<file path="config.mk">
export PLATFORM = asap7
export DESIGN_NAME = mips_control_unit
export DESIGN_NICKNAME = d
export VERILOG_FILES = /design/src/rtl/mips_control_unit_pkg.sv /design/src/rtl/mips_alu_decoder.sv /design/src/rtl/mips_control_unit.sv
export SDC_FILE = /design/constraint.sdc
export NUM_CORES = 1
export LEC_CHECK = 0
export BUFFER_PORTS_ARGS = -buffer_cell BUFx4_ASAP7_75t_R
export CORE_MARGIN = 1
export CORE_UTILIZATION = 23
export CORNER = BC
export CTS_BUF_LIST = BUFx16f_ASAP7_75t_R
export CTS_CLUSTER_DIAMETER = 50
export DETAILED_ROUTE_END_ITERATION = 10
export GPL_ROUTABILITY_DRIVEN = 0
export GPL_TIMING_DRIVEN = 0
export PLACE_DENSITY = 0.49
export SYNTH_ARGS = -nofsm -noshare
export SYNTH_HDL_FRONTEND = slang
export SYNTH_SLANG_ARGS = --single-unit
</file>
<file path="constraint.sdc">
# times in ps, capacitances in fF
create_clock -name clk -period 230 [get_ports clk]
set_clock_uncertainty 20 [all_clocks]
set_input_delay 34.5 -clock clk [delete_from_list [all_inputs] [get_ports clk]]
set_output_delay 34.5 -clock clk [all_outputs]
set_load 1 [all_outputs]
</file>
<file path="src/rtl/mips_control_unit_pkg.sv">
// Shared types and constants for the multicycle MIPS control unit.
// Latency: n/a (declarations only).
// Backpressure: n/a.
package mips_control_unit_pkg;

  localparam int OPCODE_W = 6;
  localparam int FUNCT_W  = 6;

  typedef enum logic [3:0] {
    S_FETCH   = 4'd0,
    S_DECODE  = 4'd1,
    S_MEMADR  = 4'd2,
    S_MEMRD   = 4'd3,
    S_MEMWB   = 4'd4,
    S_MEMWR   = 4'd5,
    S_EXECUTE = 4'd6,
    S_ALUWB   = 4'd7,
    S_BRANCH  = 4'd8,
    S_ADDIEX  = 4'd9,
    S_ADDIWB  = 4'd10,
    S_JUMP    = 4'd11
  } state_t;

  typedef enum logic [1:0] {
    ALU_OP_ADD   = 2'b00,
    ALU_OP_SUB   = 2'b01,
    ALU_OP_FUNCT = 2'b10,
    ALU_OP_RSVD  = 2'b11
  } alu_op_t;

  typedef enum logic [2:0] {
    ALU_AND = 3'b000,
    ALU_OR  = 3'b001,
    ALU_ADD = 3'b010,
    ALU_SUB = 3'b110,
    ALU_SLT = 3'b111
  } alu_ctrl_t;

  localparam logic [OPCODE_W-1:0] OP_RTYPE = 6'b000000;
  localparam logic [OPCODE_W-1:0] OP_LW    = 6'b100011;
  localparam logic [OPCODE_W-1:0] OP_SW    = 6'b101011;
  localparam logic [OPCODE_W-1:0] OP_BEQ   = 6'b000100;
  localparam logic [OPCODE_W-1:0] OP_ADDI  = 6'b001000;
  localparam logic [OPCODE_W-1:0] OP_J     = 6'b000010;

  localparam logic [FUNCT_W-1:0] FN_ADD = 6'b100000;
  localparam logic [FUNCT_W-1:0] FN_SUB = 6'b100010;
  localparam logic [FUNCT_W-1:0] FN_AND = 6'b100100;
  localparam logic [FUNCT_W-1:0] FN_OR  = 6'b100101;
  localparam logic [FUNCT_W-1:0] FN_SLT = 6'b101010;

endpackage

</file>
<file path="src/rtl/mips_alu_decoder.sv">
// Maps the FSM's alu_op plus the R-type funct field to an ALU operation code.
// Latency: purely combinational, zero cycles.
// Backpressure: none.
module mips_alu_decoder
  import mips_control_unit_pkg::*;
(
  input  logic [1:0] alu_op,
  input  logic [5:0] funct,
  output logic [2:0] alu_control
);

  // Unknown funct codes fall back to add so a stray encoding never stalls the datapath
  always_comb begin
    alu_control = ALU_ADD;
    case (alu_op)
      ALU_OP_ADD: alu_control = ALU_ADD;
      ALU_OP_SUB: alu_control = ALU_SUB;
      ALU_OP_FUNCT: begin
        case (funct)
          FN_ADD:  alu_control = ALU_ADD;
          FN_SUB:  alu_control = ALU_SUB;
          FN_AND:  alu_control = ALU_AND;
          FN_OR:   alu_control = ALU_OR;
          FN_SLT:  alu_control = ALU_SLT;
          default: alu_control = ALU_ADD;
        endcase
      end
      default: alu_control = ALU_ADD;
    endcase
  end

endmodule

</file>
<file path="src/rtl/mips_control_unit.sv">
// Moore FSM sequencing the multicycle MIPS datapath (lw, sw, R-type, beq, addi, j).
// Latency: 2..5 cycles per instruction, FETCH to last state inclusive.
// Backpressure: none; the FSM advances every cycle, rst aborts at once.
module mips_control_unit
  import mips_control_unit_pkg::*;
(
  input  logic       clk,
  input  logic       rst,
  input  logic [5:0] opcode,
  input  logic [5:0] funct,
  input  logic       zero,
  output logic       pc_en,
  output logic       iord,
  output logic       mem_write,
  output logic       ir_write,
  output logic       reg_dst,
  output logic       mem_to_reg,
  output logic       reg_write,
  output logic       alu_src_a,
  output logic [1:0] alu_src_b,
  output logic [1:0] pc_src,
  output logic [2:0] alu_control,
  output logic       instr_done,
  output logic       illegal_op
);

  state_t  state_q;
  state_t  state_d;
  alu_op_t alu_op;
  logic    pc_write;
  logic    branch;
  logic    iord_c;
  logic    mem_write_c;
  logic    ir_write_c;
  logic    reg_write_c;
  logic    done_c;
  logic    illegal_c;

  // State register; reset lands in FETCH immediately, even mid-instruction
  always_ff @(posedge clk or posedge rst) begin
    if (rst) state_q <= S_FETCH;
    else     state_q <= state_d;
  end

  // Next-state and Moore outputs; opcode is only consulted in DECODE and MEMADR
  always_comb begin
    state_d     = S_FETCH;
    alu_op      = ALU_OP_ADD;
    pc_write    = 1'b0;
    branch      = 1'b0;
    iord_c      = 1'b0;
    mem_write_c = 1'b0;
    ir_write_c  = 1'b0;
    reg_write_c = 1'b0;
    done_c      = 1'b0;
    illegal_c   = 1'b0;
    reg_dst     = 1'b0;
    mem_to_reg  = 1'b0;
    alu_src_a   = 1'b0;
    alu_src_b   = 2'b00;
    pc_src      = 2'b00;
    case (state_q)
      S_FETCH: begin
        ir_write_c = 1'b1;
        pc_write   = 1'b1;
        alu_src_b  = 2'b01;
        state_d    = S_DECODE;
      end
      S_DECODE: begin
        alu_src_b = 2'b11;
        case (opcode)
          OP_LW, OP_SW: state_d = S_MEMADR;
          OP_RTYPE:     state_d = S_EXECUTE;
          OP_BEQ:       state_d = S_BRANCH;
          OP_ADDI:      state_d = S_ADDIEX;
          OP_J:         state_d = S_JUMP;
          default: begin
            state_d   = S_FETCH;
            illegal_c = 1'b1;
            done_c    = 1'b1;
          end
        endcase
      end
      S_MEMADR: begin
        alu_src_a = 1'b1;
        alu_src_b = 2'b10;
        if (opcode == OP_LW)      state_d = S_MEMRD;
        else if (opcode == OP_SW) state_d = S_MEMWR;
        else                      state_d = S_FETCH;
      end
      S_MEMRD: begin
        iord_c  = 1'b1;
        state_d = S_MEMWB;
      end
      S_MEMWB: begin
        mem_to_reg  = 1'b1;
        reg_write_c = 1'b1;
        done_c      = 1'b1;
      end
      S_MEMWR: begin
        iord_c      = 1'b1;
        mem_write_c = 1'b1;
        done_c      = 1'b1;
      end
      S_EXECUTE: begin
        alu_src_a = 1'b1;
        alu_op    = ALU_OP_FUNCT;
        state_d   = S_ALUWB;
      end
      S_ALUWB: begin
        reg_dst     = 1'b1;
        reg_write_c = 1'b1;
        done_c      = 1'b1;
      end
      S_BRANCH: begin
        alu_src_a = 1'b1;
        alu_op    = ALU_OP_SUB;
        pc_src    = 2'b01;
        branch    = 1'b1;
        done_c    = 1'b1;
      end
      S_ADDIEX: begin
        alu_src_a = 1'b1;
        alu_src_b = 2'b10;
        state_d   = S_ADDIWB;
      end
      S_ADDIWB: begin
        reg_write_c = 1'b1;
        done_c      = 1'b1;
      end
      S_JUMP: begin
        pc_src   = 2'b10;
        pc_write = 1'b1;
        done_c   = 1'b1;
      end
      default: state_d = S_FETCH;
    endcase
  end

  // Side-effecting strobes are masked while rst is held; the rest show FETCH values
  always_comb begin
    pc_en      = ~rst & (pc_write | (branch & zero));
    iord       = iord_c;
    mem_write  = ~rst & mem_write_c;
    ir_write   = ~rst & ir_write_c;
    reg_write  = ~rst & reg_write_c;
    instr_done = ~rst & done_c;
    illegal_op = ~rst & illegal_c;
  end

  mips_alu_decoder u_alu_decoder (
    .alu_op      (alu_op),
    .funct       (funct),
    .alu_control (alu_control)
  );

endmodule

</file>
== Word level (Yosys, flattened, before mapping) ==
Cells that the tools add are included.
Storage, ports and cells
  logic and storage cells: 63
  bits in latches: 0
  output and inout bits: 17
  memories kept: 0
  input bits: 15
  memory bits (writable): 0
  bits in read-only memories: 0
  flip-flop bits (word level): 4
Operators by class
  bitwise gates (word level): 9
  divide/modulo/power cells: 0
  magnitude comparators: 0
  add/subtract/negate cells: 0
  shift-type cells: 0
  $mul: 0
  eq/ne operators: 22
  reductions and logical operators: 10
  mux-type cells: 21
Operators by type and width (count)
  == test 6 bit, second input constant: 6
  case mux 4 bit (6 select lines): 1
  case mux 4 bit (5 select lines): 1
  == test 4 x 3 -> 1 bit, second input constant: 4
  == test 4 bit, second input constant: 4
  case mux 3 bit (4 select lines): 1
  OR reduction 6 bit: 2
  2-to-1 mux 1 bit: 11
  == test 4 x 2 -> 1 bit, second input constant: 2
  case mux 2 bit (2 select lines): 2
  OR reduction 2 bit: 4
  bitwise AND 1 bit: 7
  == test 6 x 2 -> 1 bit, second input constant: 1
  == test 6 x 3 -> 1 bit, second input constant: 1
  == test 6 x 4 -> 1 bit, second input constant: 1
  logical NOT 6 bit: 1
  2-to-1 mux 3 bit: 2
  case mux 2 bit (3 select lines): 1
  case mux 3 bit (2 select lines): 1
  == test 4 x 1 -> 1 bit, second input constant: 1
  logical NOT 4 bit: 1
  OR reduction 4 bit: 1
  OR reduction 3 bit: 1
  == test 2 x 1 -> 1 bit, second input constant: 1
  4 further kinds: 4

== Logic depth before layout (Yosys ltp) ==
Gate-level depths: netlist of run 1.
  word-level depth: 5
  gate-level depth with buffers: 5
  depth with buffers taken out: 4

== Hierarchy ==
Synthesis of run 1 repeated with hierarchy kept, for this count alone.
Second synthesis, totals
  cell total of the unflattened synthesis: 91
  area, all modules: 9.302 um^2
By module, submodules not included
  mips_control_unit: instances 1, cells each 76, area an instance 8.194 um^2, seq. area each 1.516 um^2
  mips_alu_decoder: instances 1, cells each 15, area an instance 1.108 um^2, seq. area each 0.000 um^2

== Least setup slack after synthesis of run 1 ==
No wires, ideal clock.
  kind: register to output
  start point: reg state_q[1]
  end point: out alu_control[0]
  data required time: 175.5 ps
  arrival: 135.9 ps
  setup slack: 39.6 ps
  buffers on the path: 1
  stages on the path, launching flop included: 6
  cell sequence: DFFASRHQNx1 -> BUFx6f -> INVx2 -> AND3x1 -> AND4x1 -> AND2x2
Between the ends
  word-level cells in the longest chain between the ends: 4
  elaborated cells between the ends (all ways): 6
Ends and longest elaborated chain
  from (decl): line mips_control_unit.sv:27  | state_t state_q;
  from (signal assigned): line mips_control_unit.sv:42  | else state_q <= state_d;
  == test 4 bit / == test 4 x 3 -> 1 bit (equally long branches): line mips_control_unit.sv:62  | case (state_q)
  case mux 2 bit (2 select lines) (*): line mips_control_unit.sv:62
  == test 2 bit / == test 2 x 1 -> 1 bit (equally long branches): line mips_alu_decoder.sv:15  | case (alu_op)
  case mux 3 bit (2 select lines) (*): line mips_alu_decoder.sv:15
  to (decl): line mips_control_unit.sv:22  | output logic [2:0] alu_control,
Mark *: on every way between the ends. The rest lies on a longest branch, timed or not.

== Final worst setup path of run 1 ==
Ends and elaborated chain as after synthesis.

==> results.sh, run 1 <==
export IMPL_dieArea_um2=69.2
export IMPL_cp_cell_sequence="BUFx6f, INVx5, AND3x4, AND4x1, AND2x2, BUFx6f"
export IMPL_path_delay_family="simple AND/OR/NAND/NOR gates"
export IMPL_grt_pass1_vias=912
export IMPL_final_common_cell="BUFx4"
export IMPL_required_ps=176
export IMPL_peakVddDrop_mv=6.23
export IMPL_hold_class="input pin to asynchronous set/reset pin"
export IMPL_rows=23
export IMPL_status="finished, final reports clean"
export IMPL_drtAntennaViolNets=0
export IMPL_fp_dieH_um=8.32
export IMPL_grt_setup_unrepaired="yes"
export IMPL_endpoint_kind="output pin"
export IMPL_clkSinkCount=4
export IMPL_hold_viol=0
export IMPL_grt_pass1_wl_um=419
export IMPL_crit_buf_inv=3
export IMPL_power_frac_clock_pct=37.5
export IMPL_slowest_stage="DFFASRHQNx1"
export IMPL_routed_wl_um=256
export IMPL_drcViolationCount=0
export IMPL_final_area_um2=15.8
export IMPL_die_w_um=8.32
export IMPL_clockBufferDepth=2
export IMPL_final_layout_size_suffix_gt1_share_pct=54.7
export IMPL_largest_reg_flops=4
export IMPL_path_clk_slew_ps=5
export IMPL_slew_headroom_pct=86.1
export IMPL_p_comb_share_pct=53.4
export IMPL_max_stage_delay_ps=40
export IMPL_power_frac_seq_pct=9.1
export IMPL_synth_seq_area_share_pct=16.5
export IMPL_crit_fanout=6
export IMPL_cts_tree="done"
export IMPL_placed_area_um2=13.8
export IMPL_timing_setup_tns_ps=0
export IMPL_startpoint_type="flip-flop"
export IMPL_cellPowerDensity_nw_per_um2=23400
export IMPL_reg_largest_list="state_q: 4 flops"
export IMPL_nets=145
export IMPL_p_sw_share_pct=29.6
export IMPL_arrival_ps=173
export IMPL_antenna_cells_inserted=0
export IMPL_internal_power_mw=0.260
export IMPL_dr_total_vias=958
export IMPL_portBuffers=31
export IMPL_max_freq_mhz=4400
export IMPL_vias_per_cell=5.51
export IMPL_syn_to_final_growth_pct=71.9
export IMPL_cts_buffers=3
export IMPL_regMostFlops="state_q"
export IMPL_dp_hpwl_um=202
export IMPL_start_util_pct=23.6
export IMPL_maxCapViolCount=0
export IMPL_yosys_warnings=1
export IMPL_globalRouteTotalUtil_pct=4.76
export IMPL_first_iter_violations=27
export IMPL_fin_crit_ps=227
export IMPL_worstMarginPinSlew_ps=44.5
export IMPL_cts_root_buf="BUFx16f"
export IMPL_crit_top_cell="BUFx6f"
export IMPL_overflow=0
export IMPL_switchingPower_mw=0.110
export IMPL_min_period_over_period_pct=98.8
export IMPL_clock_latency_ps=26
export IMPL_layout_common_cells="BUFx4, INVx1, AND3x1, AND2x2, OA211x2"
export IMPL_core_area_um2=38.9
export IMPL_syn_avg_cell_area_um2=0.108
export IMPL_dr_pass1_iters=4
export IMPL_ys_seq_elements=4
export IMPL_setup_violations_final=0
export IMPL_syn_area_um2=9.19
export IMPL_wl_per_cell_um=1.47
export IMPL_drv_slew=0
export IMPL_cts_htree_levels=1
export IMPL_ys_types=27
export IMPL_synth_cells=85
export IMPL_grt_max_degree=11
export IMPL_p_leak_nw=11.4
export IMPL_io_pins=32
export IMPL_worstSetupPathType="flip-flop to output pin"
-- per-stage QoR --
stage          utilization [%]  cells  hold slack (ps)  worst slack, ps  total power [mW]
4_1_cts                   39.4    171             5.19           0.0458             0.365
6_report                  40.6    174             4.43             2.66             0.370
3_5_place_dp              35.5    165             32.3             9.14             0.212
5_1_grt                   40.6    174             5.53            -1.58             0.382
3_3_place_gp              35.5    165             32.0             9.68             0.212
2_1_floorplan                -     88             12.1             39.6             0.152
-- layout make-up --
class                           count  area [µm²]
Buffer                              5       0.598
Clock buffer                        3       0.962
Fill cell                         221        23.1
Inverter                           13       0.656
Multi-Input combinational cell     62        6.71
Sequential cell                     4        1.52
Tap cell                           46        1.34
Tie cell                            4       0.175
Timing Repair Buffer               37        3.83
-- power by group through the flow --
stage | clock [mW] | sequential, mW | combinational, mW
2_1_floorplan | 0 | 0.0318 | 0.120
3_3_place_gp | 0 | 0.0322 | 0.180
3_5_place_dp | 0 | 0.0321 | 0.180
4_1_cts | 0.140 | 0.0333 | 0.192
5_1_grt | 0.142 | 0.0340 | 0.207
6_report | 0.139 | 0.0336 | 0.198
-- metal layers --
layer / wire length [µm] / GRT usage [%] / vias to the layer above
M1: - / - / 389
M5: 14 / 2.43 / 3
M3: 117 / 9.20 / 60
M7: 0 / 0 / -
M4: 25 / 1.89 / 20
M2: 98 / 9.78 / 486
M6: 0 / 0 / 0
-- path summary, 6_finish.rpt --
kind / slack, ps / startpoint / cells after the start / to
max in group asynchronous: 174 / rst / 2 / state_q[2]
min in group clk: 15 / opcode[3] / 2 / state_q[2]
worst max register to register: 58 / state_q[0] / 4 / state_q[2]
worst min-delay path: 4 / rst / 2 / state_q[0]
worst max-delay path: 3 / state_q[1] / 6 / alu_control[0]
worst min register to register: 57 / state_q[2] / 3 / state_q[1]
-- kinds of logic after synthesis --
family / after synthesis / synth area share [%]
XOR/XNOR: 2 / 3.49
flip-flops: 4 / 16.5
AO/OA/AOI/OAI: 21 / 26.2
other: 1 / 0.476
buffers and inverters: 18 / 11.9
AND/OR/NAND/NOR: 39 / 41.4
-- cells in the mapped netlist, drive strengths merged --
cell type	n	area share (%)
NOR2	6	5.7
OAI21	1	1.3
XOR2	2	3.5
AO221	2	3.2
OR3	1	0.95
AO32	3	3.8
AOI21	1	1.3
AND4	5	5.7
OR5	1	1.3
INV	13	6.3
DFFASRHQN	4	17
TIEHI	1	0.48
BUF	5	5.6
OA211	7	8.9
NAND3	2	3.5
AND3	9	8.6
AO21	5	4.8
OR4	3	3.5
OA21	1	1.1
NAND2	3	2.9
AOI211	1	1.9
AND2	8	7.6
NOR3	1	1.7
-- repair_timing --
action | CTS | global route
setup endpoints to repair | 4 | 6
pin swaps | 2 | 9
setup buffers | 3 | 2
hold buffers | 0 | 0
gates resized for setup | 9 | 9
cloned | 0 | 1
Power figures use the tool's default switching activity.
==> inputs of run 2 (changes only) <==
--- a/config.mk
+++ b/config.mk
@@ -14,7 +14,7 @@
 export DETAILED_ROUTE_END_ITERATION = 10
 export GPL_ROUTABILITY_DRIVEN = 0
 export GPL_TIMING_DRIVEN = 0
-export PLACE_DENSITY = 0.49
+export PLACE_DENSITY = 0.46
 export SYNTH_ARGS = -nofsm -noshare
 export SYNTH_HDL_FRONTEND = slang
 export SYNTH_SLANG_ARGS = --single-unit
==> run 2 against run 1 <==
- clock power about the same
- critical path type unchanged
- largest cell class unchanged
- utilization grew 0.90 points
- global-route usage grew 0.19 points
- design area up 2.2%
==> results.sh, run 2 (same netlist as run 1, synthesis figures left out) <==
export IMPL_min_period_over_period_pct=99.3
export IMPL_power_frac_seq_pct=8.7
export IMPL_clkSinkCount=4
export IMPL_dp_hpwl_um=213
export IMPL_cts_root_buf="BUFx16f"
export IMPL_cts_buffers=3
export IMPL_status="finished, final reports clean"
export IMPL_holdBufCountCts=0
export IMPL_grt_setup_unrepaired="yes"
export IMPL_overflow=0
export IMPL_startpoint_type="flip-flop"
export IMPL_cts_htree_levels=1
export IMPL_reg_largest_list="state_q: 4 flops"
export IMPL_p_sw_share_pct=29.8
export IMPL_endpoint_kind="output pin"
export IMPL_crit_fanout=4
export IMPL_wl_m4_um=21
export IMPL_fin_hold_ws_ps=4.63
export IMPL_p_comb_share_pct=54.2
export IMPL_hold_class="input pin to asynchronous set/reset pin"
export IMPL_clockBufferDepth=2
export IMPL_start_util_pct=23.6
export IMPL_routed_wl_m3_um=133
export IMPL_fin_crit_ps=228
export IMPL_arrival_ps=174
export IMPL_timing_setup_tns_ps=0
export IMPL_worstSetupPathType="flip-flop to output pin"
export IMPL_vias_per_cell=5.52
export IMPL_cts_tree="done"
export IMPL_core_area_um2=38.9
export IMPL_grt_pass1_vias=931
export IMPL_portBuffers=31
export IMPL_regMostFlops="state_q"
export IMPL_dr_pass1_iters=4
export IMPL_required_ps=176
export IMPL_drcViolationCount=0
export IMPL_dp_cells=165
export IMPL_drv_slew=0
export IMPL_switchingPower_mw=0.112
export IMPL_wl_per_cell_um=1.53
export IMPL_grt_max_degree=11
export IMPL_final_layout_size_suffix_gt1_share_pct=56.1
export IMPL_final_common_cell="BUFx4"
export IMPL_nets=149
export IMPL_power_frac_clock_pct=37.1
export IMPL_max_freq_mhz=4380
export IMPL_routed_wl_um=272
export IMPL_grt_pass1_wl_um=430
export IMPL_first_iter_violations=25
export IMPL_path_clk_slew_ps=5
export IMPL_maxCapViolCount=0
export IMPL_worstMarginPinSlew_ps=41.5
export IMPL_internal_power_mw=0.264
export IMPL_peakVddDrop_mv=9.00
export IMPL_cellPowerDensity_nw_per_um2=23300
export IMPL_wl_m2_um=101
export IMPL_globalRouteTotalUtil_pct=4.95
export IMPL_setup_violations_final=0
export IMPL_fp_dieH_um=8.32
export IMPL_clock_latency_ps=26
export IMPL_hold_viol=0
export IMPL_layout_common_cells="BUFx4, INVx1, BUFx3"
export IMPL_largest_reg_flops=4
export IMPL_finalNonFillerCells=178
export IMPL_rows=23
export IMPL_slew_headroom_pct=87.0
export IMPL_io_pins=32
export IMPL_syn_to_final_growth_pct=75.7
export IMPL_antenna_cells_inserted=0
export IMPL_dieArea_um2=69.2
export IMPL_dr_total_vias=982
export IMPL_die_w_um=8.32
export IMPL_drtAntennaViolNets=0
export IMPL_p_leak_nw=12.0
-- run 2: stage by stage --
stage	utilization [%]	area (µm²)	setup WS, ps	power (mW)
final	41.5	16.1	1.67	0.376
after detailed placement	35.5	13.8	8.61	0.213
after global routing	41.5	16.1	-2.09	0.386
after CTS	40.0	15.6	1.05	0.369
after floorplan	-	9.32	39.6	0.152
after global placement	35.5	13.8	9.21	0.212
-- run 2: timing repair --
| item | CTS | global route |
|---|---|---|
| gates resized for setup | 13 | 5 |
| pin swaps | 4 | 5 |
| setup buffers | 5 | 5 |
| endpoints found under the setup margin | 4 | 5 |
| hold endpoints to repair | 0 | 0 |
-- run 2: worst max-delay path, cell delays in order (launching register included) --
cell         delay (ps)
DFFASRHQNx1          46
BUFx3                19
AND3x4               21
AND4x1               30
AO21x1               18
BUFx4f               13
-- run 2: power groups by stage --
stage / clock, mW / combinational [mW] / sequential, mW
floorplan: 0 / 0.120 / 0.0318
global placement: 0 / 0.180 / 0.0323
detailed placement: 0 / 0.181 / 0.0325
CTS: 0.140 / 0.196 / 0.0336
global route: 0.141 / 0.212 / 0.0333
finish: 0.139 / 0.204 / 0.0329
-- run 2: metal layers --
metal	track usage, %	share of wire, %	up-vias
M7	0	0	-
M6	0	0	0
M5	1.92	5.5	0
M4	2.13	7.7	18
M3	10.5	49	64
M2	9.50	37	503
M1	-	-	397
-- run 2: final timing paths --
| path | startpoint | end | slack [ps] | cells after the start |
|---|---|---|---|---|
| worst max-delay path | state_q[3] | alu_control[2] | 2 | 5 |
| worst min-delay path | rst | state_q[1] | 5 | 2 |
| worst max register to register | state_q[3] | state_q[1] | 49 | 6 |
| worst min register to register | state_q[2] | state_q[1] | 55 | 3 |
| min in group clk | opcode[3] | state_q[2] | 15 | 2 |
| max in group asynchronous | rst | state_q[0] | 174 | 2 |
-- run 2: final cells by class --
| type | count | area, µm² |
|---|---|---|
| well taps | 46 | 1.34 |
| inverters | 13 | 0.656 |
| clock buffers | 3 | 0.962 |
| plain buffers | 5 | 0.598 |
| multi-input cells | 62 | 6.71 |
| repair buffers | 41 | 4.18 |
| fillers | 243 | 22.8 |
| tie cells | 4 | 0.175 |
| flip-flops and latches | 4 | 1.52 |
==> inputs of run 3 (changes only) <==
--- a/config.mk
+++ b/config.mk
@@ -7,14 +7,14 @@
 export LEC_CHECK = 0
 export BUFFER_PORTS_ARGS = -buffer_cell BUFx4_ASAP7_75t_R
 export CORE_MARGIN = 1
-export CORE_UTILIZATION = 23
+export CORE_UTILIZATION = 46
 export CORNER = BC
 export CTS_BUF_LIST = BUFx16f_ASAP7_75t_R
 export CTS_CLUSTER_DIAMETER = 50
 export DETAILED_ROUTE_END_ITERATION = 10
 export GPL_ROUTABILITY_DRIVEN = 0
 export GPL_TIMING_DRIVEN = 0
-export PLACE_DENSITY = 0.46
+export PLACE_DENSITY = 0.75
 export SYNTH_ARGS = -nofsm -noshare
 export SYNTH_HDL_FRONTEND = slang
 export SYNTH_SLANG_ARGS = --single-unit
==> run 3 against run 2 <==
- wire length down 2.6%
- flip-flop and latch count unchanged
- die area down 40%
- via count up 3.8%
- clock power about the same
- hold slack worse by 0.053 ps
- critical path depth unchanged
- register-to-register slack worse by 9.8 ps
- sequential share of layout area up 0.077 points
- largest cell class unchanged
- largest power group unchanged
- highest routed layer unchanged
==> results.sh, run 3 (same netlist as run 1, synthesis figures left out) <==
export IMPL_status="finished, final reports clean"
export IMPL_worstMarginPinSlew_ps=41.9
export IMPL_dieArea_um2=41.8
export IMPL_startpoint_type="flip-flop"
export IMPL_cts_htree_levels=1
export IMPL_r2r_start="state_q[1]"
export IMPL_peakVddDrop_mv=12.2
export IMPL_internal_power_mw=0.268
export IMPL_crit_fanout=10
export IMPL_dr_pass1_iters=2
export IMPL_dr_total_vias=1019
export IMPL_layout_common_cells="BUFx4, BUFx3, INVx1"
export IMPL_maxCapViolCount=0
export IMPL_arrival_ps=173
export IMPL_start_util_pct=48.0
export IMPL_cts_buffers=3
export IMPL_p_leak_nw=12.5
export IMPL_endpoint_kind="output pin"
export IMPL_cellPowerDensity_nw_per_um2=23800
export IMPL_antenna_cells_inserted=0
export IMPL_multi_input_area_um2=6.66
export IMPL_power_frac_clock_pct=36.6
export IMPL_cts_tree="done"
export IMPL_fillers=95
export IMPL_setup_slack_ps=2.27
export IMPL_crit_buf_inv=3
export IMPL_worstSetupPathType="flip-flop to output pin"
export IMPL_regArea_um2=1.52
export IMPL_routed_wl_um=265
export IMPL_nets=151
export IMPL_clockBufferDepth=2
export IMPL_setup_violations_final=0
export IMPL_max_stage_delay_ps=41
export IMPL_wl_m4_um=25
export IMPL_vias_per_cell=6.14
export IMPL_io_pins=32
export IMPL_drcViolationCount=0
export IMPL_p_sw_share_pct=29.6
export IMPL_required_ps=176
export IMPL_slew_headroom_pct=86.9
export IMPL_cts_root_buf="BUFx16f"
export IMPL_routed_wl_m3_um=135
export IMPL_grt_pass1_wl_um=413
export IMPL_drv_slew=0
export IMPL_cp_cell_sequence="BUFx6f, BUFx2, XOR2x2, AND3x1, BUFx4"
export IMPL_core_area_um2=19.1
export IMPL_placed_area_um2=13.4
export IMPL_drtAntennaViolNets=0
export IMPL_p_comb_share_pct=54.6
export IMPL_clkSinkCount=4
export IMPL_largest_reg_flops=4
export IMPL_switchingPower_mw=0.113
export IMPL_hold_class="input pin to asynchronous set/reset pin"
export IMPL_hold_viol=0
export IMPL_timing_setup_tns_ps=0
export IMPL_grt_setup_unrepaired="yes"
export IMPL_regMostFlops="state_q"
export IMPL_clock_latency_ps=26
export IMPL_max_freq_mhz=4390
export IMPL_grt_max_degree=11
export IMPL_fin_crit_ps=228
export IMPL_final_core_util_pct=83.7
export IMPL_wl_m2_um=89
export IMPL_globalRouteTotalUtil_pct=7.55
export IMPL_dp_slack_ps=10.3
export IMPL_dp_hpwl_um=183
export IMPL_critPathLaunch="state_q[1]"
export IMPL_portBuffers=31
export IMPL_grt_pass1_vias=974
export IMPL_fp_dieH_um=6.47
export IMPL_finalNonFillerCells=166
export IMPL_fin_hold_ws_ps=4.57
export IMPL_path_clk_slew_ps=5
export IMPL_syn_to_final_growth_pct=74.3
export IMPL_power_mw=0.380
export IMPL_overflow=0
export IMPL_final_common_cell="BUFx4"
export IMPL_wl_per_cell_um=1.60
export IMPL_holdBufCountCts=0
export IMPL_path_delay_family="buffers and inverters"
export IMPL_final_area_um2=16.0
export IMPL_slowest_stage="DFFASRHQNx1"
export IMPL_dp_cells=151
export IMPL_final_layout_size_suffix_gt1_share_pct=56.7
export IMPL_die_w_um=6.47
export IMPL_first_iter_violations=26
export IMPL_min_period_over_period_pct=99.0
export IMPL_rows=16
export IMPL_reg_largest_list="state_q: 4 flops"
export IMPL_power_frac_seq_pct=8.9
run 3: cell types whose count changed in the layout (fill, tap and decap cells not counted), sizes merged:
cell,previous run,this run
BUF,49,51
run 3: power groups by stage:
stage | registers (mW) | clock network (mW) | logic, mW
4_1_cts | 0.0335 | 0.140 | 0.197
2_1_floorplan | 0.0318 | 0 | 0.120
6_report | 0.0337 | 0.139 | 0.208
3_3_place_gp | 0.0321 | 0 | 0.178
5_1_grt | 0.0341 | 0.142 | 0.216
3_5_place_dp | 0.0323 | 0 | 0.179
run 3: area by class of cell:
cell class	instances	area share [%]
tie	4	1.09
inverter	13	4.10
timing repair buffer	43	27.8
sequential	4	9.47
buffer	5	4.10
clock buffer	3	6.01
multi-input combinational	62	41.6
tap	32	5.83
run 3: repair_timing:
| action | 4_1_cts | 5_1_grt |
|---|---|---|
| pin swaps | 3 | 4 |
| cloned | 0 | 0 |
| endpoints found under the setup margin | 4 | 7 |
| gates resized for setup | 11 | 6 |
| setup buffers | 5 | 7 |
run 3: worst reg2reg max path: stages, from the launching register on:
cell and delay [ps]:
DFFASRHQNx1 41, BUFx6f 17, BUFx12f 13, BUFx3 14, BUFx3 14, AND4x2 24
OA21x2 15, OA211x2 19
run 3: metal layers:
layer  global-route usage (%)  part of all wire [%]  vias to the layer above
M6                          0                     0                        0
M7                          0                     0                        -
M2                       15.4                    34                      510
M5                       3.89                   6.0                        0
M4                       2.00                   9.4                       23
M1                          -                     -                      401
M3                       15.5                    51                       85
run 3: path summary, 6_finish.rpt:
kind                            slack (ps)         end  depth (start not counted)
min in group clk                        14  state_q[2]                          2
worst max-delay path                     2        iord                          5
max in group asynchronous              175  state_q[2]                          2
worst max register to register          39  state_q[0]                          7
worst min-delay path                     5  state_q[3]                          2
worst min register to register          59  state_q[0]                          2
